Note: the PDK is modified. The flow below ran on ASAP7 with modified .lib files, in which the cells' delays, pin capacitances and power were randomly rescaled. The results are therefore not those of the original ASAP7. The other PDK files (.lef, .gds, wire RC) are unchanged.

$ cat src/rtl/dram_port_arbiter.sv
// dram_port_arbiter: shares one DRAM port between NUM_REQ memory clients.
// The arbiter uses a round-robin grant and allows one transaction in flight (IDLE -> BUSY -> RESP).
// Optional feature: define DRAM_ARB_TIMEOUT_EN to abort a BUSY transaction after TIMEOUT
// cycles without dram_ready. An aborted transaction signals req_error together with req_ready.
module dram_port_arbiter #(
    parameter int unsigned NUM_REQ = 2,
    parameter int unsigned ADDR_W  = 32,
    parameter int unsigned DATA_W  = 32,
    parameter int unsigned TIMEOUT = 255,
    localparam int unsigned ID_W   = (NUM_REQ > 1) ? $clog2(NUM_REQ) : 1
) (
    input  logic                       clk,
    input  logic                       rst,
    input  logic [NUM_REQ-1:0]         req_valid,
    input  logic [NUM_REQ-1:0]         req_we,
    input  logic [NUM_REQ*ADDR_W-1:0]  req_addr,
    input  logic [NUM_REQ*DATA_W-1:0]  req_wdata,
    output logic [NUM_REQ-1:0]         req_ready,
    output logic [NUM_REQ-1:0]         req_error,
    output logic [DATA_W-1:0]          req_rdata,
    output logic [ID_W-1:0]            grant_id,
    output logic                       dram_req,
    output logic                       dram_we,
    output logic [ADDR_W-1:0]          dram_addr,
    output logic [DATA_W-1:0]          dram_wdata,
    input  logic                       dram_ready,
    input  logic [DATA_W-1:0]          dram_rdata
);

    typedef enum logic [1:0] {
        S_IDLE,
        S_BUSY,
        S_RESP
    } state_e;

    if (NUM_REQ < 2 || TIMEOUT < 1) begin : g_cfg_check
        $error("dram_port_arbiter: NUM_REQ must be >= 2 and TIMEOUT >= 1");
    end

    state_e                 state_q;
    logic [ID_W-1:0]        rr_ptr_q;
    logic [ID_W-1:0]        grant_q;
    logic                   dram_req_q;
    logic                   dram_we_q;
    logic [ADDR_W-1:0]      dram_addr_q;
    logic [DATA_W-1:0]      dram_wdata_q;
    logic [NUM_REQ-1:0]     req_ready_q;
    logic [DATA_W-1:0]      req_rdata_q;

    logic                   pick_vld;
    logic [ID_W-1:0]        pick_id;
    logic [ID_W-1:0]        cand;
    logic                   pick_we;
    logic [ADDR_W-1:0]      pick_addr;
    logic [DATA_W-1:0]      pick_wdata;
    logic [NUM_REQ-1:0]     grant_oh;

    assign grant_oh = {{(NUM_REQ-1){1'b0}}, 1'b1} << grant_q;

`ifdef DRAM_ARB_TIMEOUT_EN
    localparam int unsigned CNT_W = ($clog2(TIMEOUT + 1) > 8) ? $clog2(TIMEOUT + 1) : 8;
    localparam logic [CNT_W-1:0] TMO_LAST = CNT_W'(TIMEOUT - 1);

    logic [CNT_W-1:0]       tmo_cnt_q;
    logic [NUM_REQ-1:0]     req_error_q;

    assign req_error = req_error_q;
`else
    assign req_error = '0;
`endif

    // Round-robin pick: first valid requester at or above rr_ptr, wrapping; mux its request fields
    always_comb begin
        pick_vld   = 1'b0;
        pick_id    = '0;
        cand       = '0;
        pick_we    = 1'b0;
        pick_addr  = '0;
        pick_wdata = '0;
        for (int unsigned k = 0; k < NUM_REQ; k++) begin
            cand = ID_W'((32'(rr_ptr_q) + k) % NUM_REQ);
            if (!pick_vld && req_valid[cand]) begin
                pick_vld = 1'b1;
                pick_id  = cand;
            end
        end
        for (int unsigned i = 0; i < NUM_REQ; i++) begin
            if (ID_W'(i) == pick_id) begin
                pick_we    = req_we[i];
                pick_addr  = req_addr[i*ADDR_W +: ADDR_W];
                pick_wdata = req_wdata[i*DATA_W +: DATA_W];
            end
        end
    end

    // Arbiter FSM; every output is a register updated on the state transitions
    always_ff @(posedge clk or negedge rst) begin
        if (!rst) begin
            state_q      <= S_IDLE;
            rr_ptr_q     <= '0;
            grant_q      <= '0;
            dram_req_q   <= 1'b0;
            dram_we_q    <= 1'b0;
            dram_addr_q  <= '0;
            dram_wdata_q <= '0;
            req_ready_q  <= '0;
            req_rdata_q  <= '0;
`ifdef DRAM_ARB_TIMEOUT_EN
            tmo_cnt_q    <= '0;
            req_error_q  <= '0;
`endif
        end else begin
            case (state_q)
                S_IDLE: begin
                    if (pick_vld) begin
                        grant_q      <= pick_id;
                        dram_we_q    <= pick_we;
                        dram_addr_q  <= pick_addr;
                        dram_wdata_q <= pick_wdata;
                        dram_req_q   <= 1'b1;
                        state_q      <= S_BUSY;
`ifdef DRAM_ARB_TIMEOUT_EN
                        tmo_cnt_q    <= '0;
`endif
                    end
                end
                S_BUSY: begin
                    // dram_ready wins over a timeout expiring in the same cycle
                    if (dram_ready) begin
                        if (!dram_we_q) begin
                            req_rdata_q <= dram_rdata;
                        end
                        req_ready_q <= grant_oh;
                        dram_req_q  <= 1'b0;
                        state_q     <= S_RESP;
                    end
`ifdef DRAM_ARB_TIMEOUT_EN
                    else if (tmo_cnt_q == TMO_LAST) begin
                        req_rdata_q <= '0;
                        req_ready_q <= grant_oh;
                        req_error_q <= grant_oh;
                        dram_req_q  <= 1'b0;
                        state_q     <= S_RESP;
                    end else begin
                        tmo_cnt_q <= tmo_cnt_q + 1'b1;
                    end
`endif
                end
                S_RESP: begin
                    req_ready_q <= '0;
`ifdef DRAM_ARB_TIMEOUT_EN
                    req_error_q <= '0;
`endif
                    rr_ptr_q    <= (grant_q == ID_W'(NUM_REQ - 1)) ? '0 : grant_q + 1'b1;
                    state_q     <= S_IDLE;
                end
                default: begin
                    state_q <= S_IDLE;
                end
            endcase
        end
    end

    assign req_ready  = req_ready_q;
    assign req_rdata  = req_rdata_q;
    assign grant_id   = grant_q;
    assign dram_req   = dram_req_q;
    assign dram_we    = dram_we_q;
    assign dram_addr  = dram_addr_q;
    assign dram_wdata = dram_wdata_q;

endmodule
$ cat config.mk
export PLATFORM = asap7
export DESIGN_NAME = dram_port_arbiter
export DESIGN_NICKNAME = d
export VERILOG_FILES = /design/src/rtl/dram_port_arbiter.sv
export SDC_FILE = /design/constraint.sdc
export NUM_CORES = 1
export LEC_CHECK = 0
export BUFFER_PORTS_ARGS = -buffer_cell BUFx2_ASAP7_75t_R
export CORE_ASPECT_RATIO = 0.6
export CORE_MARGIN = 2
export CORE_UTILIZATION = 52
export CORNER = TC
export CTS_CLUSTER_DIAMETER = 30
export DETAILED_ROUTE_END_ITERATION = 6
export GPL_TIMING_DRIVEN = 1
export PLACE_DENSITY_LB_ADDON = 0.1
export SYNTH_ARGS = -nofsm -noshare
export SYNTH_HDL_FRONTEND = slang
export SYNTH_SLANG_ARGS = --single-unit
export TC_NLDM_LIB_FILES = /design/modified/asap7sc7p5t_AO_RVT_TT_nldm_211120.lib /design/modified/asap7sc7p5t_INVBUF_RVT_TT_nldm_220122.lib /design/modified/asap7sc7p5t_OA_RVT_TT_nldm_211120.lib /design/modified/asap7sc7p5t_SIMPLE_RVT_TT_nldm_211120.lib /design/modified/asap7sc7p5t_SEQ_RVT_TT_nldm_220123.lib
export TNS_END_PERCENT = 10
$ cat constraint.sdc
# times in ps, capacitances in fF
create_clock -name clk -period 200 [get_ports clk]
set_input_delay 0 -clock clk [delete_from_list [all_inputs] [get_ports clk]]
set_output_delay 0 -clock clk [all_outputs]
set_load 10 [all_outputs]
$ cat asap7_excerpts/config.mk
# From asap7/config.mk (excerpt)
# A value set with ?= is a default, which the design's own settings replace.
export DONT_USE_CELLS          = *x1p*_ASAP7* *xp*_ASAP7*
export DONT_USE_CELLS          += SDF* ICG*
export IO_PLACER_H             ?= M4
export IO_PLACER_V             ?= M5
export PLACE_DENSITY ?= 0.60
export MIN_ROUTING_LAYER       ?= M2
export MIN_CLK_ROUTING_LAYER   ?= M4
export MAX_ROUTING_LAYER       ?= M7
$ cat asap7_excerpts/tech.lef
# From asap7/lef/asap7_tech_1x_201209.lef (excerpt)
LAYER M2
  TYPE ROUTING ;
  DIRECTION HORIZONTAL ;
  WIDTH 0.018 ;
  PITCH 0.045 0.036 ;
END M2
LAYER M3
  TYPE ROUTING ;
  DIRECTION VERTICAL ;
  PITCH 0.036 ;
  WIDTH 0.018 ;
END M3
LAYER M4
  TYPE ROUTING ;
  DIRECTION HORIZONTAL ;
  PITCH 0.048 ;
  WIDTH 0.024 ;
END M4
LAYER M5
  TYPE ROUTING ;
  DIRECTION VERTICAL ;
  PITCH 0.048 ;
  WIDTH 0.024 ;
END M5
LAYER M6
  TYPE ROUTING ;
  DIRECTION HORIZONTAL ;
  PITCH 0.064 ;
  WIDTH 0.032 ;
END M6
LAYER M7
  TYPE ROUTING ;
  DIRECTION VERTICAL ;
  PITCH 0.064 ;
  WIDTH 0.032 ;
  TYPE ROUTING ;
  DIRECTION VERTICAL ;
END M7
# From asap7/lef/asap7sc7p5t_28_R_1x_220121a.lef (excerpt)
SITE asap7sc7p5t
  CLASS CORE ;
  SIZE 0.054 BY 0.270 ;
END asap7sc7p5t
$ cat asap7_excerpts/setRC.tcl
# From asap7/setRC.tcl (excerpt)
# kohm/um and fF/um, for estimates until the routed wires are extracted.
set_layer_rc -layer M2 -resistance 4.62311E-02 -capacitance 1.84542E-01
set_layer_rc -layer M3 -resistance 3.63251E-02 -capacitance 1.53955E-01
set_layer_rc -layer M4 -resistance 2.03083E-02 -capacitance 1.89434E-01
set_layer_rc -layer M5 -resistance 1.93005E-02 -capacitance 1.71593E-01
set_layer_rc -layer M6 -resistance 1.18619E-02 -capacitance 1.76146E-01
set_layer_rc -layer M7 -resistance 1.25311E-02 -capacitance 1.47030E-01
set_wire_rc -signal -resistance 3.23151E-02 -capacitance 1.73323E-01
set_wire_rc -clock -resistance 5.13971E-02 -capacitance 1.44549E-01
$ cat asap7_excerpts/modified/cells.lib
/* modified .lib: these are not the original PDK's values */
/* Excerpt of the modified library that the flow read. Cells: for some kinds of gate, the type with
   the most total area after synthesis of the first run. It also covers part of the worst setup path
   after synthesis of the first run. Delay tables are given for some arcs of that path, cut to the
   rows and columns near its slews and loads. Further tables are examples, with their first few
   index points only. All files have the units and conditions of the first. Other cells, attributes
   and tables are omitted. */
/* /design/modified/asap7sc7p5t_AO_RVT_TT_nldm_211120.lib (modified) */
library (asap7sc7p5t_AO_RVT_TT_nldm_211120) {
  delay_model : table_lookup;
  capacitive_load_unit (1,ff);
  leakage_power_unit : "1pW";
  time_unit : "1ps";
  voltage_unit : "1V";
  nom_voltage : 0.7;
  lu_table_template (delay_template_7x7_x1) {
    variable_1 : input_net_transition;
    variable_2 : total_output_net_capacitance;
  }
  power_lut_template (power_template_7x7_x1) {
    variable_1 : input_transition_time;
    variable_2 : total_output_net_capacitance;
  }
  cell (AO21x2_ASAP7_75t_R) {
    area : 0.10206;
    pin (Y) {
      direction : output;
      function : "(A1 * A2) + (B)";
      timing () {
        related_pin : "A2";
        timing_sense : positive_unate;
        timing_type : combinational;
        cell_fall (delay_template_7x7_x1) {
          index_1 ("10, 20, 40");
          index_2 ("1.44, 2.88");
          values ( \
            "19.965, 22.7422", \
            "22.4021, 25.1694", \
            "27.1609, 29.9184" \
          );
        }
      }
    }
    pin (A1) {
      direction : input;
      capacitance : 0.395001;
      rise_capacitance : 0.395001;
      fall_capacitance : 0.389624;
    }
    pin (A2) {
      direction : input;
      capacitance : 0.405978;
      rise_capacitance : 0.405978;
      fall_capacitance : 0.405693;
    }
    pin (B) {
      direction : input;
      capacitance : 0.406437;
      rise_capacitance : 0.401296;
      fall_capacitance : 0.406437;
    }
  }
  cell (AOI22x1_ASAP7_75t_R) {
    area : 0.1458;
    leakage_power () {
      value : 96.9881;
    }
    pin (Y) {
      direction : output;
      function : "(!A1 * !B1) + (!A1 * !B2) + (!A2 * !B1) + (!A2 * !B2)";
      internal_power () {
        related_pin : "B2";
        when : "(!A1 * !A2 * B1)";
        rise_power (power_template_7x7_x1) {
          index_1 ("5, 10, 20");
          index_2 ("0.72, 1.44, 2.88");
          values ( \
            "0.422329, 0.426314, 0.429889", \
            "0.414203, 0.419134, 0.424322", \
            "0.407053, 0.411178, 0.416458" \
          );
        }
      }
    }
    pin (A1) {
      direction : input;
      capacitance : 0.760587;
      rise_capacitance : 0.760587;
      fall_capacitance : 0.74812;
    }
    pin (A2) {
      direction : input;
      capacitance : 0.855884;
      rise_capacitance : 0.855841;
      fall_capacitance : 0.855884;
    }
    pin (B1) {
      direction : input;
      capacitance : 0.693993;
      rise_capacitance : 0.693993;
      fall_capacitance : 0.693324;
    }
    pin (B2) {
      direction : input;
      capacitance : 0.796158;
      rise_capacitance : 0.786211;
      fall_capacitance : 0.796158;
    }
  }
}
/* /design/modified/asap7sc7p5t_INVBUF_RVT_TT_nldm_220122.lib (modified) */
library (asap7sc7p5t_INVBUF_RVT_TT_nldm_211120) {
  lu_table_template (delay_template_7x7_x1) {
    variable_1 : input_net_transition;
    variable_2 : total_output_net_capacitance;
  }
  power_lut_template (power_template_7x7_x1) {
    variable_1 : input_transition_time;
    variable_2 : total_output_net_capacitance;
  }
  cell (BUFx2_ASAP7_75t_R) {
    area : 0.0729;
    leakage_power () {
      value : 105.048;
    }
    pin (Y) {
      direction : output;
      function : "A";
      timing () {
        related_pin : "A";
        timing_sense : positive_unate;
        timing_type : combinational;
        cell_fall (delay_template_7x7_x1) {
          index_1 ("10, 20");
          index_2 ("2.88, 5.76, 11.52");
          values ( \
            "18.812, 23.0754, 30.9151", \
            "21.7235, 25.9326, 33.8549" \
          );
        }
      }
    }
    pin (A) {
      direction : input;
      capacitance : 0.518251;
      rise_capacitance : 0.518251;
      fall_capacitance : 0.518203;
    }
  }
  cell (INVx1_ASAP7_75t_R) {
    area : 0.04374;
    leakage_power () {
      value : 26.091;
    }
    pin (Y) {
      direction : output;
      function : "!A";
      internal_power () {
        related_pin : "A";
        rise_power (power_template_7x7_x1) {
          index_1 ("5, 10, 20");
          index_2 ("0.72, 1.44, 2.88");
          values ( \
            "0.0851032, 0.0873299, 0.0888342", \
            "0.0813659, 0.0834666, 0.0841099", \
            "0.0800555, 0.0813834, 0.0840231" \
          );
        }
      }
    }
    pin (A) {
      direction : input;
      capacitance : 0.42775;
      rise_capacitance : 0.42775;
      fall_capacitance : 0.427556;
    }
  }
  cell (INVx2_ASAP7_75t_R) {
    area : 0.05832;
    pin (Y) {
      direction : output;
      function : "!A";
      timing () {
        related_pin : "A";
        timing_sense : negative_unate;
        timing_type : combinational;
        cell_fall (delay_template_7x7_x1) {
          index_1 ("20, 40");
          index_2 ("5.76, 11.52");
          values ( \
            "13.0368, 19.749", \
            "17.4467, 25.0294" \
          );
        }
      }
    }
    pin (A) {
      direction : input;
      capacitance : 0.823039;
      rise_capacitance : 0.823039;
      fall_capacitance : 0.822211;
    }
  }
}
/* /design/modified/asap7sc7p5t_OA_RVT_TT_nldm_211120.lib (modified) */
library (asap7sc7p5t_OA_RVT_TT_nldm_211120) {
  lu_table_template (delay_template_7x7_x1) {
    variable_1 : input_net_transition;
    variable_2 : total_output_net_capacitance;
  }
  cell (OA21x2_ASAP7_75t_R) {
    area : 0.10206;
    leakage_power () {
      value : 142.258;
    }
    pin (Y) {
      direction : output;
      function : "(A1 * B) + (A2 * B)";
      timing () {
        related_pin : "A1";
        timing_sense : positive_unate;
        timing_type : combinational;
        cell_rise (delay_template_7x7_x1) {
          index_1 ("5, 10");
          index_2 ("1.44, 2.88");
          values ( \
            "12.4106, 14.5805", \
            "13.3054, 15.4739" \
          );
        }
      }
    }
    pin (A1) {
      direction : input;
      capacitance : 0.504762;
      rise_capacitance : 0.497902;
      fall_capacitance : 0.504762;
    }
    pin (A2) {
      direction : input;
      capacitance : 0.532251;
      rise_capacitance : 0.531371;
      fall_capacitance : 0.532251;
    }
    pin (B) {
      direction : input;
      capacitance : 0.521115;
      rise_capacitance : 0.521115;
      fall_capacitance : 0.514251;
    }
  }
}
/* /design/modified/asap7sc7p5t_SIMPLE_RVT_TT_nldm_211120.lib (modified) */
library (asap7sc7p5t_SIMPLE_RVT_TT_nldm_211120) {
  lu_table_template (delay_template_7x7_x1) {
    variable_1 : input_net_transition;
    variable_2 : total_output_net_capacitance;
  }
  cell (AND5x1_ASAP7_75t_R) {
    area : 0.11664;
    leakage_power () {
      value : 44.4199;
    }
    pin (Y) {
      direction : output;
      function : "(A * B * C * D * E)";
      timing () {
        related_pin : "A";
        timing_sense : positive_unate;
        timing_type : combinational;
        cell_rise (delay_template_7x7_x1) {
          index_1 ("5, 10, 20");
          index_2 ("5.76, 11.52, 23.04");
          values ( \
            "56.7159, 80.9541, 127.993", \
            "57.8591, 82.0829, 129.163", \
            "60.236, 84.4941, 131.54" \
          );
        }
      }
    }
    pin (A) {
      direction : input;
      capacitance : 0.484527;
      rise_capacitance : 0.48273;
      fall_capacitance : 0.484527;
    }
    pin (B) {
      direction : input;
      capacitance : 0.439602;
      rise_capacitance : 0.439602;
      fall_capacitance : 0.429561;
    }
    pin (C) {
      direction : input;
      capacitance : 0.43873;
      rise_capacitance : 0.43873;
      fall_capacitance : 0.427593;
    }
    pin (D) {
      direction : input;
      capacitance : 0.440083;
      rise_capacitance : 0.440083;
      fall_capacitance : 0.427951;
    }
    pin (E) {
      direction : input;
      capacitance : 0.474723;
      rise_capacitance : 0.474723;
      fall_capacitance : 0.461648;
    }
  }
  cell (NAND2x1_ASAP7_75t_R) {
    area : 0.08748;
    leakage_power () {
      value : 38.3189;
    }
    pin (Y) {
      direction : output;
      function : "(!A) + (!B)";
      timing () {
        related_pin : "A";
        timing_sense : negative_unate;
        timing_type : combinational;
        cell_rise (delay_template_7x7_x1) {
          index_1 ("5, 10");
          index_2 ("0.72, 1.44");
          values ( \
            "7.67905, 9.87256", \
            "8.94845, 11.214" \
          );
        }
      }
    }
    pin (A) {
      direction : input;
      capacitance : 0.722834;
      rise_capacitance : 0.722834;
      fall_capacitance : 0.696399;
    }
    pin (B) {
      direction : input;
      capacitance : 0.722942;
      rise_capacitance : 0.721855;
      fall_capacitance : 0.722942;
    }
  }
  cell (NOR2x1_ASAP7_75t_R) {
    area : 0.08748;
    leakage_power () {
      value : 32.0045;
    }
    pin (Y) {
      direction : output;
      function : "(!A * !B)";
      timing () {
        related_pin : "A";
        timing_sense : negative_unate;
        timing_type : combinational;
        cell_rise (delay_template_7x7_x1) {
          index_1 ("5, 10, 20");
          index_2 ("0.72, 1.44");
          values ( \
            "7.88173, 10.2644", \
            "9.15863, 11.5601", \
            "11.186, 13.8582" \
          );
        }
      }
    }
    pin (A) {
      direction : input;
      capacitance : 0.791074;
      rise_capacitance : 0.761357;
      fall_capacitance : 0.791074;
    }
    pin (B) {
      direction : input;
      capacitance : 0.803572;
      rise_capacitance : 0.803572;
      fall_capacitance : 0.801621;
    }
  }
  cell (OR4x1_ASAP7_75t_R) {
    area : 0.10206;
    leakage_power () {
      value : 33.7542;
    }
    pin (Y) {
      direction : output;
      function : "(A) + (B) + (C) + (D)";
      timing () {
        related_pin : "A";
        timing_sense : positive_unate;
        timing_type : combinational;
        cell_fall (delay_template_7x7_x1) {
          index_1 ("10, 20, 40");
          index_2 ("1.44, 2.88");
          values ( \
            "23.433, 27.6638", \
            "24.9301, 29.1441", \
            "28.5805, 32.7615" \
          );
        }
      }
    }
    pin (A) {
      direction : input;
      capacitance : 0.608098;
      rise_capacitance : 0.608098;
      fall_capacitance : 0.604348;
    }
    pin (B) {
      direction : input;
      capacitance : 0.562892;
      rise_capacitance : 0.551895;
      fall_capacitance : 0.562892;
    }
    pin (C) {
      direction : input;
      capacitance : 0.558733;
      rise_capacitance : 0.54777;
      fall_capacitance : 0.558733;
    }
    pin (D) {
      direction : input;
      capacitance : 0.578577;
      rise_capacitance : 0.565888;
      fall_capacitance : 0.578577;
    }
  }
  cell (TIEHIx1_ASAP7_75t_R) {
    area : 0.04374;
    leakage_power () {
      value : 0.324428;
    }
    pin (H) {
      direction : output;
      function : "1";
    }
  }
}
/* /design/modified/asap7sc7p5t_SEQ_RVT_TT_nldm_220123.lib (modified) */
library (asap7sc7p5t_SEQ_RVT_TT_nldm_220123) {
  lu_table_template (delay_template_7x7) {
    variable_1 : input_net_transition;
    variable_2 : total_output_net_capacitance;
  }
  power_lut_template (passive_power_template_7x1) {
    variable_1 : input_transition_time;
  }
  cell (DFFASRHQNx1_ASAP7_75t_R) {
    area : 0.37908;
    leakage_power () {
      value : 129.85;
    }
    pin (QN) {
      direction : output;
      function : "IQN";
      timing () {
        related_pin : "CLK";
        timing_sense : non_unate;
        timing_type : rising_edge;
        cell_rise (delay_template_7x7) {
          index_1 ("5, 10");
          index_2 ("1.44, 2.88, 5.76, 11.52");
          values ( \
            "38.9661, 44.8511, 54.585, 71.337", \
            "40.155, 46.044, 55.7785, 72.5307" \
          );
        }
      }
    }
    pin (CLK) {
      direction : input;
      capacitance : 0.3194;
      rise_capacitance : 0.3194;
      fall_capacitance : 0.318156;
      internal_power () {
        when : "(!D * !RESETN * !SETN * !QN)";
        rise_power (passive_power_template_7x1) {
          index_1 ("5, 10");
          values ( \
            "0.218951, 0.216569" \
          );
        }
      }
    }
    pin (D) {
      direction : input;
      capacitance : 0.387559;
      rise_capacitance : 0.387559;
      fall_capacitance : 0.385541;
    }
    pin (RESETN) {
      direction : input;
      capacitance : 0.510455;
      rise_capacitance : 0.510455;
      fall_capacitance : 0.508754;
    }
    pin (SETN) {
      direction : input;
      capacitance : 0.74482;
      rise_capacitance : 0.743296;
      fall_capacitance : 0.74482;
    }
    ff (IQN,IQNN) {
      clear : "!SETN";
      clocked_on : "CLK";
      next_state : "!D";
      preset : "!RESETN";
    }
  }
}
Results with the modified .lib:
# Use of the excerpt's cells after synthesis of the first run
# lib_cell count area_um2
set synth_cell_usage {}
lappend synth_cell_usage {DFFASRHQNx1 104 39.424}
lappend synth_cell_usage {AOI22x1 65 9.477}
lappend synth_cell_usage {INVx1 167 7.305}
lappend synth_cell_usage {OA21x2 66 6.736}
lappend synth_cell_usage {NAND2x1 67 5.861}
lappend synth_cell_usage {AND5x1 31 3.616}
lappend synth_cell_usage {BUFx2 47 3.426}
lappend synth_cell_usage {AO21x2 9 0.919}
lappend synth_cell_usage {NOR2x1 4 0.350}
lappend synth_cell_usage {OR4x1 1 0.102}
lappend synth_cell_usage {INVx2 1 0.058}
lappend synth_cell_usage {TIEHIx1 1 0.044}
lappend synth_cell_usage {{types not in the excerpt (15)} 153 15.819}
lappend synth_cell_usage {{all cells} 716 93.137}

# Cell delays on the worst setup path before layout of the first run
# No wires, ideal clock.
dict set report synth_path_start {
  kind {flip-flop to flip-flop}
  launch_clk_at_ps 0.0
}
# lib_cell pins edges input_slew_ps fanout load_fF arc_delay_ps
set synth_path_arcs {}
lappend synth_path_arcs {DFFASRHQNx1 CLK->QN rise->rise 0.0 7 3.83 46.9}
lappend synth_path_arcs {INVx2 A->Y rise->fall 32.6 2 10.60 21.9}
lappend synth_path_arcs {OR4x1 A->Y fall->fall 29.0 5 2.36 29.3}
lappend synth_path_arcs {BUFx2 A->Y fall->fall 16.3 10 4.05 22.4}
lappend synth_path_arcs {AO21x2 A2->Y fall->fall 14.7 1 1.17 20.6}
lappend synth_path_arcs {BUFx6f A->Y fall->fall 9.2 1 0.39 12.5}
dict set report synth_path_end {
  arrival_ps 153.5
  t_required_ps 195.1
  setup_slack_ps 41.6
}

Results with the modified .lib:
==> flow_summary_export.csv, run 1 <==
group,metric,value,unit
outcome,run_status,"finished clean",
worst_setup_path,cp_slowest_stage_delay,46,ps
run,max-cap-violations,0,
power,ir_drop,9.75,mV
die,num_rows,37,
routing,drcViolationCount,0,
worst_setup_path,worst-path-max-fanout,65,
yosys,flip_flop_and_latch_count_after_synthesis,104,
routing,drt-total-wl,3200,um
power,powerDensity,30600,nW/um^2
yosys,synth_sequential_area_ratio,42.3,%
sta,slew-limit-headroom,58.0,%
clocking,ctsHoldBuffers,224,
clocking,clock_latency,50,ps
yosys,synth_compound_area_share,27.8,%
yosys,async_reset_ff_share,100,%
yosys,post_synth_xor_area_fraction,0,%
worst_setup_path,critPathCaptureType,"flop",
sta,fin_crit_sh,92.1,%
final_layout,layout-area-overhead-vs-synth,56.6,%
placement,placedInstanceArea,112,sq um
die,chipHeight,14.4,um
worst_setup_path,critical-path-slowest-cell,"DFFASRHQNx1",
yosys,post-synth-top-area-fraction,42.3,%
sta,hold_viol_final,0,
sta,final.setup.tns,0,ps
clocking,cts_buffer_depth,2,
worst_setup_path,cell_chain_critical_path,"AND2x2 -> BUFx6f -> OA21x2 -> AOI22x1 -> BUFx2",
sta,period_minus_slack,184,ps
grt,groute.usage.overall,10.5,%
final_layout,final_layout_size_suffix_gt1_share,55.9,%
placement,placer_congestion_estimate,0.562,
worst_setup_path,crit_family,"flip-flops",
final_layout,nets,1619,
clocking,tritoncts_clock_tree,"done",
grt,grt_max_degree,112,
yosys,mean_instance_size_in_the_synthesized_netlist,0.130,sq um
worst_setup_path,timing.critical_path.from_type,"flop",
clocking,num_cts_buffers,9,
yosys,syn-cell-area,93.1,sq um
worst_setup_path,critical_path_buf_inv_count,2,
yosys,synth_top_cells_by_count,"167 x INVx1, 104 x DFFASRHQNx1, 91 x AO21x1, 67 x NAND2x1, 66 x OA21x2",
grt,grt_first_pass_wirelength,4150,um
placement,buffer_ports.inserted,267,
worst_setup_path,timing_worst_setup_path_type,"flop to flop",
clocking,cts.sink_count,104,
routing,ant_nets,0,
die,fp.dieArea,306,sq um
sta,fmax,5430,MHz
die,chipWidth,21.3,um
yosys,syn_inst,716,
die,ioPinCount,270,
power,power.leakage,0.0697,uW
final_layout,num_antenna_cells,0,
routing,detailedRoute.firstIterationViolations,237,
clocking,clock_tree.root_cell,"BUFx4",
yosys,synth_top_cell_by_area,"DFFASRHQNx1",
sta,rsz0062_at_grt,"no",
yosys,ys.warnings.count,1,
routing,post_drt_via_cell_ratio,6.39,
sta,worst_pin_slew,134,ps
clocking,htree_num_levels,3,
worst_setup_path,cp.required,242,ps
final_layout,layout.cell_area.non_filler,146,sq um
yosys,synth-adder-area-share,0,%
sta,finalMaxSlewViolations,0,
clocking,post-cts-setup-buffer-count,0,
yosys,yosysMostFrequentCell,"INVx1",
sta,setup_viol,0,
sta,post-route-worst-setup-slack,15.7,ps
power,finalPower,4460,uW
min_path,type_of_the_most_critical_hold_path,"input port to flop",
worst_setup_path,timing.critical_path.arrival,226,ps
clocking,clkSlewWorstSetupHoldPaths,22,ps
routing,number_of_iterations_in_the_first_detailed_routing_pass,4,
placement,dpl_worst_slack,34.2,ps
clocking,post_cts.resized_instances,0,
grt,grt_remaining_overflow,0,
sta,clock_skew,2.60,ps
routing,avgRoutedWirePerCell,2.09,um
grt,grt_pass1_vias,7896,
yosys,netlist_top_cells_area,"DFFASRHQNx1 42%, AOI22x1 10%, AO21x1 8.5%, INVx1 7.8%, OA21x2 7.2%",
placement,place.detailed.hpwl,1870,um
routing,routed-via-count,9785,
yosys,yosys.area_share.simple,11.3,%
yosys,synth_cell_types,27,
die,core_region_area,172,sq um
die,initial_utilization,54.3,%
yosys,synth_ff_type,"DFFASRHQNx1",
yosys,synth_comb_area_leader,"compound AO/OA/AOI/OAI gates",
==> worst reg2reg max path, stage by stage, from the launching register on <==
cell	delay, ps
DFFASRHQNx1	46
AND2x2	26
BUFx6f	22
OA21x2	54
AOI22x1	11
BUFx2	17
==> final timing paths <==
check	start	end	slack, ps	depth (start not counted)
min in group asynchronous	rst	dram_wdata[15]	12	6
worst min-delay path	req_wdata[52]	dram_wdata[20]	0.2	6
worst max register to register	rr_ptr_q	dram_wdata[11]	16	5
max in group asynchronous	rst	req_rdata[2]	138	6
worst min register to register	dram_req	dram_req	35	1
worst max-delay path	rr_ptr_q	dram_wdata[11]	16	5
==> area by class of cell <==
cell class,instances,area (sq um)
Inverter,169,7.51
Tie cell,106,4.64
Tap cell,74,2.16
Fill cell,723,25.7
Multi-Input combinational cell,345,36.5
Clock buffer,12,1.68
Sequential cell,104,39.4
Clock inverter,4,0.816
Timing Repair Buffer,717,53.2
==> registers in the layout (all words and copies together), names as in the netlist <==
| register | flops |
|---|---|
| dram_addr | 32 |
| dram_wdata | 32 |
| req_rdata | 32 |
| req_ready | 2 |
| state_q | 2 |
| dram_req | 1 |
| dram_we | 1 |
| grant_id | 1 |
| rr_ptr_q | 1 |
==> placed cells by master, fill, tap and decap left out, types with 4 or more instances in the layout <==
cell type,instances
INVx1,168
OA21x2,66
AOI22x1,65
BUFx4,9
AO21x2,9
AO21x1,91
AND5x1,31
NAND2x1,67
NOR2x1,4
BUFx6f,9
BUFx3,8
TIEHIx1,104
BUFx2,699
DFFASRHQNx1,104
==> through the flow <==
stage / hold WS (ps) / std cells / utilization (%)
after floorplan: -14.6 / 820 / -
after global placement: 12.9 / 1083 / 65.2
after detailed placement: 12.7 / 1083 / 65.2
after CTS: -29.5 / 1323 / 76.2
after global routing: -1.55 / 1531 / 85.0
final: 0.225 / 1531 / 85.0
==> cell families after synthesis <==
group                  count (synthesis)
flip-flops                           104
AND/OR/NAND/NOR                      108
other                                  2
buffers and inverters                265
AO/OA/AOI/OAI                        237
==> routing by layer <==
| layer | GRT usage (%) | wire length [um] |
|---|---|---|
| M2 | 21.9 | 967 |
| M3 | 19.5 | 1550 |
| M4 | 6.07 | 490 |
| M5 | 4.33 | 190 |
| M6 | 0 | 0 |
| M7 | 0 | 0 |
==> report_power, final <==
group / total [uW] / switching (uW) / leakage (uW) / internal [uW]
clock: 379 / 178 / 0.00197 / 201
sequential: 1040 / 168 / 0.00839 / 868
combinational: 3050 / 1890 / 0.0593 / 1160
total: 4460 / 2240 / 0.0697 / 2230
Note: power is estimated with default switching activity, not from simulation.
==> inputs of run 2 (changes only) <==
Settings changed: CORE_UTILIZATION 52 to 47, GPL_TIMING_DRIVEN 1 to 0.
Clock period 200 ps to 150 ps, I/O delays scaled along.
Results with the modified .lib:
==> run 2 against run 1 <==
Compared with the run above: the flow now finishes with violations (negative setup slack); via count up 5.9%; worst setup slack worse by 33 ps; combinational power up 44%; maximum frequency up 9.8%; final area up 6.6%; sequential share of layout area down 1.7 points; flip-flop and latch count unchanged; wire length up 11%; hold slack better by 1.4 ps; critical path type unchanged; largest cell class unchanged; largest power group unchanged.
==> flow_summary_export.csv, run 2 (synthesis results as in run 1) <==
group,metric,value,unit
grt,groute.usage.overall,10.7,%
clocking,tritoncts_clock_tree,"done",
sta,hold_viol_final,0,
run,max-cap-violations,0,
grt,grt_max_degree,105,
clocking,cts_buffer_depth,2,
placement,buffer_ports.inserted,266,
clocking,clock_tree.root_cell,"BUFx4",
grt,grt_pass1_vias,8275,
die,num_rows,39,
sta,clock_skew,3.22,ps
sta,fin_crit_sh,112,%
sta,post-route-worst-setup-slack,-17.8,ps
min_path,type_of_the_most_critical_hold_path,"input port to flop",
worst_setup_path,cp.required,189,ps
grt,globalRoutem2Util,24.6,%
routing,ant_nets,0,
final_layout,layout-area-overhead-vs-synth,67.0,%
clocking,cts.sink_count,104,
min_path,hold_path.startpoint,"req_addr[54]",
final_layout,seqCellArea,39.4,sq um
routing,wl_m2,1150,um
routing,routed-via-count,10363,
die,chipWidth,22.2,um
sta,finalMaxSlewViolations,0,
routing,avgRoutedWirePerCell,2.21,um
die,fp.dieArea,330,sq um
clocking,num_cts_buffers,9,
sta,worst_pin_slew,80.3,ps
power,power.leakage,0.0807,uW
routing,detailedRoute.firstIterationViolations,280,
die,ioPinCount,270,
grt,grt_first_pass_wirelength,4480,um
final_layout,multi_input_comb_area,38.1,sq um
grt,global_route.usage.m4,5.27,%
final_layout,layout_commonest_cell,"BUFx2",
routing,post_drt_via_cell_ratio,6.44,
sta,fmax,5960,MHz
final_layout,nets,1695,
clocking,clock_latency,52,ps
routing,dr_wl_m3,1650,um
worst_setup_path,timing.critical_path.arrival,207,ps
final_layout,final_layout_size_suffix_gt1_share,58.7,%
routing,number_of_iterations_in_the_first_detailed_routing_pass,4,
worst_setup_path,worstSetupStartpoint,"dram_we",
worst_setup_path,timing.critical_path.from_type,"flop",
power,ir_drop,16.5,mV
die,core_region_area,190,sq um
worst_setup_path,timing_worst_setup_path_type,"flop to flop",
sta,period_minus_slack,168,ps
grt,grt_remaining_overflow,0,
placement,placer_congestion_estimate,0.574,
outcome,violations,"negative setup slack",
worst_setup_path,worst-path-max-fanout,10,
die,initial_utilization,48.9,%
placement,dpl_worst_slack,-15.8,ps
worst_setup_path,critPathCaptureType,"flop",
power,finalPower,6130,uW
sta,rsz0062_at_grt,"yes",
final_layout,fillerInstances,834,
final_layout,layout_common_cells,"714 x BUFx2, 168 x INVx1, 104 x DFFASRHQNx1, 104 x TIEHIx1, 91 x AO21x1",
power,powerDensity,39400,nW/um^2
clocking,clkSlewWorstSetupHoldPaths,20,ps
grt,grt_use_m3,18.9,%
routing,m4WireLength,549,um
final_layout,num_antenna_cells,0,
worst_setup_path,timing.rr.start,"dram_we",
sta,slew-limit-headroom,74.9,%
die,chipHeight,14.9,um
sta,final.setup.tns,-977,ps
routing,drt-total-wl,3560,um
placement,place.detailed.hpwl,2160,um
routing,drcViolationCount,0,
sta,setup_viol,93,
clocking,htree_num_levels,3,
grt,grt_most_used_layer,"M2",
outcome,run_status,"finished, violations left",
[run 2: cell count changes in the layout (fill, tap and decap cells not counted), moves of 8 or more]
| cell | previous run | this run |
|---|---|---|
| AND5x2 | 1 | 10 |
| BUFx6f | 9 | 22 |
| AND5x1 | 31 | 22 |
| BUFx3 | 8 | 43 |
| BUFx12f | 0 | 8 |
| BUFx2 | 699 | 714 |
[run 2: stage by stage]
step           util [%]  hold WS, ps  instances  cell area, sq um
2_1_floorplan         -        -14.6        820              97.8
3_3_place_gp       62.7         25.6       1164               119
3_5_place_dp       62.7         25.9       1164               119
4_1_cts            73.8        -30.0       1427               141
5_1_grt            81.7        0.338       1610               156
6_report           81.7         1.67       1610               156
[run 2: timing repair]
action,in CTS,in global routing
pin swaps,3,4
setup buffers,8,0
hold buffers,240,181
hold endpoints to repair,92,88
resized for setup,30,17
setup endpoints to repair,93,101
[run 2: final cells by class]
| type | count | share of cell area (%) |
|---|---|---|
| timing repair buffer | 697 | 33.3 |
| sequential | 104 | 25.3 |
| multi-input combinational | 345 | 24.5 |
| buffer | 96 | 6.74 |
| inverter | 169 | 4.85 |
| tie | 106 | 2.98 |
| tap | 78 | 1.46 |
| clock buffer | 10 | 0.665 |
| clock inverter | 5 | 0.197 |
[run 2: power by group]
part,switching (uW),internal [uW]
sequential,207,1160
clock,213,156
combinational,2620,1780
total,3040,3100
[run 2: critical path, stage by stage (launching register included)]
cell and delay (ps):
DFFASRHQNx1 52, BUFx3 29, AND5x2 43, AO21x1 15, BUFx3 13
[run 2: worst paths after layout]
kind	to	slack, ps	cells after the start
worst max-delay path	req_rdata[29]	-18	4
worst min-delay path	dram_addr[22]	2	6
worst max register to register	req_rdata[29]	-18	4
worst min register to register	dram_req	35	1
max in group asynchronous	dram_addr[23]	84	7
min in group asynchronous	dram_wdata[11]	10	6
[run 2: layer usage]
metal	up-vias	part of all wire, %
M1	3809	-
M2	5354	32
M3	995	46
M4	205	15
M5	0	5.8
M6	0	0
M7	-	0
==> inputs of run 3 (changes only) <==
Settings changed: PLACE_DENSITY set to 0.8, PLACE_DENSITY_LB_ADDON 0.1 to unset.
Results with the modified .lib:
==> run 3 against run 2 <==
Compared with the run above: the flow still finishes with violations (negative setup slack); clock power grew 24%; cell count about the same; worst setup slack lost 2.2 ps; wire length is 8.0% higher; global-route usage rose by 0.49 points; combinational power down 1%; utilization is 0.29 points lower; critical endpoint is now req_rdata[10].
==> flow_summary_export.csv, run 3 (synthesis results as in run 1) <==
group,metric,value,unit
worst_setup_path,regToRegSetupSlack,-20,ps
clocking,clock_latency,52,ps
routing,ant_nets,0,
sta,slew-limit-headroom,77.9,%
clocking,clock_tree.root_cell,"BUFx4",
worst_setup_path,critical-path-slowest-cell,"DFFASRHQNx1",
die,chipWidth,22.2,um
die,ioPinCount,270,
final_layout,layout_common_cells,"725 x BUFx2, 167 x INVx1, 104 x DFFASRHQNx1, 104 x TIEHIx1, 91 x AO21x1",
clocking,num_cts_buffers,9,
clocking,htree_num_levels,3,
run,max-cap-violations,0,
grt,grt_remaining_overflow,0,
sta,finalMaxSlewViolations,0,
sta,fmax,5880,MHz
worst_setup_path,timing.critical_path.from_type,"flop",
min_path,hold-path-cell-count,6,
die,fp.dieArea,330,sq um
grt,grt_max_degree,105,
die,core_region_area,190,sq um
clocking,cts_buffer_depth,2,
routing,number_of_iterations_in_the_first_detailed_routing_pass,4,
worst_setup_path,r2r_cells,6,
worst_setup_path,worst_reg2reg_endpoint,"req_rdata[10]",
routing,drt-total-wl,3840,um
sta,period_minus_slack,170,ps
clocking,tritoncts_clock_tree,"done",
worst_setup_path,timing.rr.start,"dram_we",
sta,rsz0062_at_grt,"yes",
min_path,type_of_the_most_critical_hold_path,"input port to flop",
die,initial_utilization,48.9,%
final_layout,nets,1695,
sta,worst_pin_slew,70.6,ps
worst_setup_path,cp.required,199,ps
routing,avgRoutedWirePerCell,2.39,um
routing,detailedRoute.firstIterationViolations,241,
worst_setup_path,cp_slowest_stage_delay,51,ps
worst_setup_path,cell_chain_critical_path,"BUFx3 -> INVx3 -> OR4x2 -> BUFx6f -> AO21x1 -> BUFx3",
grt,grt_pass1_vias,8668,
min_path,hold_path.startpoint,"req_addr[45]",
clocking,clkSlewWorstSetupHoldPaths,21,ps
final_layout,layout-area-overhead-vs-synth,66.4,%
placement,buffer_ports.inserted,266,
power,powerDensity,39800,nW/um^2
placement,place.detailed.hpwl,2180,um
worst_setup_path,timing.critical_path.arrival,219,ps
grt,groute.usage.overall,11.1,%
sta,whs,1.86,ps
sta,setup_viol,84,
sta,fin_crit_sh,113,%
sta,hold_viol_final,0,
routing,routed-via-count,10864,
min_path,worst_hold_path.endpoint,"dram_addr[13]",
power,power.leakage,0.0803,uW
worst_setup_path,critical_path_buf_inv_count,4,
final_layout,final_layout_size_suffix_gt1_share,58.6,%
outcome,violations,"negative setup slack",
outcome,run_status,"finished, violations left",
worst_setup_path,critPathCaptureType,"flop",
worst_setup_path,timing_worst_setup_path_type,"flop to flop",
sta,post-route-worst-setup-slack,-20.0,ps
clocking,cts.sink_count,104,
final_layout,num_antenna_cells,0,
die,chipHeight,14.9,um
final_layout,fillerInstances,738,
routing,drcViolationCount,0,
power,ir_drop,16.6,mV
grt,grt_first_pass_wirelength,4670,um
worst_setup_path,critical_path.most_common_cell,"BUFx3",
worst_setup_path,worst-path-max-fanout,10,
final_layout,finished_core_util,81.4,%
placement,placer_congestion_estimate,0.601,
sta,clock_skew,2.90,ps
die,num_rows,39,
final_layout,layout_commonest_cell,"BUFx2",
routing,post_drt_via_cell_ratio,6.74,
worst_setup_path,crit_family,"buffers and inverters",
## run 3: cell count changes in the layout (fill, tap and decap cells not counted), moves of 2 or more
cell,delta
AND5x2,-5
BUFx4f,+5
BUFx2,+11
BUFx3,-8
BUFx6f,-6
INVx3,-3
AND5x1,+5
INVx4,+2
## run 3: how the worst max path moves through the flow
stage,start,to,slack [ps],cells past startpoint
6_report,dram_we,req_rdata[10],-20,6
4_1_cts,dram_we,req_rdata[21],-18,6
3_3_place_gp,state_q[1],req_rdata[21],-19,5
2_1_floorplan,state_q[0],req_rdata[14],-5,6
5_1_grt,dram_we,req_rdata[10],-23,6
3_5_place_dp,dram_we,req_rdata[21],-18,4
## run 3: what timing repair did
| action | CTS | global route |
|---|---|---|
| setup buffers | 3 | 3 |
| endpoints found under the hold margin | 96 | 110 |
| cloned | 0 | 2 |
| hold buffers | 238 | 191 |
| gates resized for setup | 13 | 33 |
| pin swaps | 15 | 6 |
| endpoints found under the setup margin | 95 | 101 |
## run 3: metal layers
layer | global-route usage [%] | up-vias | share of wire, % | routed length, um
M4 | 5.95 | 231 | 16 | 627
M1 | - | 3810 | - | -
M5 | 4.34 | 6 | 6.2 | 238
M7 | 0 | - | 0.052 | 2
M2 | 23.6 | 5555 | 29 | 1120
M3 | 21.1 | 1260 | 48 | 1850
M6 | 0 | 2 | 0 | 0
## run 3: final cells by class
cell class | instances | area (sq um) | share of cell area (%)
plain buffers | 88 | 9.67 | 6.24
flip-flops and latches | 104 | 39.4 | 25.4
well taps | 78 | 2.27 | 1.47
multi-input cells | 345 | 37.3 | 24.1
clock inverters | 4 | 0.539 | 0.348
repair buffers | 705 | 52.1 | 33.6
tie cells | 106 | 4.64 | 2.99
clock buffers | 12 | 1.47 | 0.950
inverters | 169 | 7.54 | 4.86
## run 3: report_power, final
part | total, uW | leakage (uW) | switching (uW) | internal [uW]
Clock | 456 | 0.00162 | 233 | 222
Combinational | 4340 | 0.0703 | 2640 | 1700
Sequential | 1380 | 0.00839 | 223 | 1160
## run 3: worst reg2reg max path: stages, from the launching register on
cell and delay [ps]:
DFFASRHQNx1 51, BUFx3 20, INVx3 4, OR4x2 39
BUFx6f 21, AO21x1 19, BUFx3 13
## run 3: metrics by stage
| stage | setup WS (ps) | setup TNS (ps) | cell area, sq um | power, uW | instances |
|---|---|---|---|---|---|
| 3_3_place_gp | -18.6 | -970 | 119 | 5320 | 1164 |
| 6_report | -20.0 | -952 | 155 | 6180 | 1611 |
| 2_1_floorplan | -5.39 | -135 | 97.8 | 4470 | 820 |
| 5_1_grt | -22.9 | -1239 | 155 | 6320 | 1611 |
| 3_5_place_dp | -17.7 | -1054 | 119 | 5350 | 1164 |
| 4_1_cts | -17.9 | -972 | 139 | 5950 | 1421 |
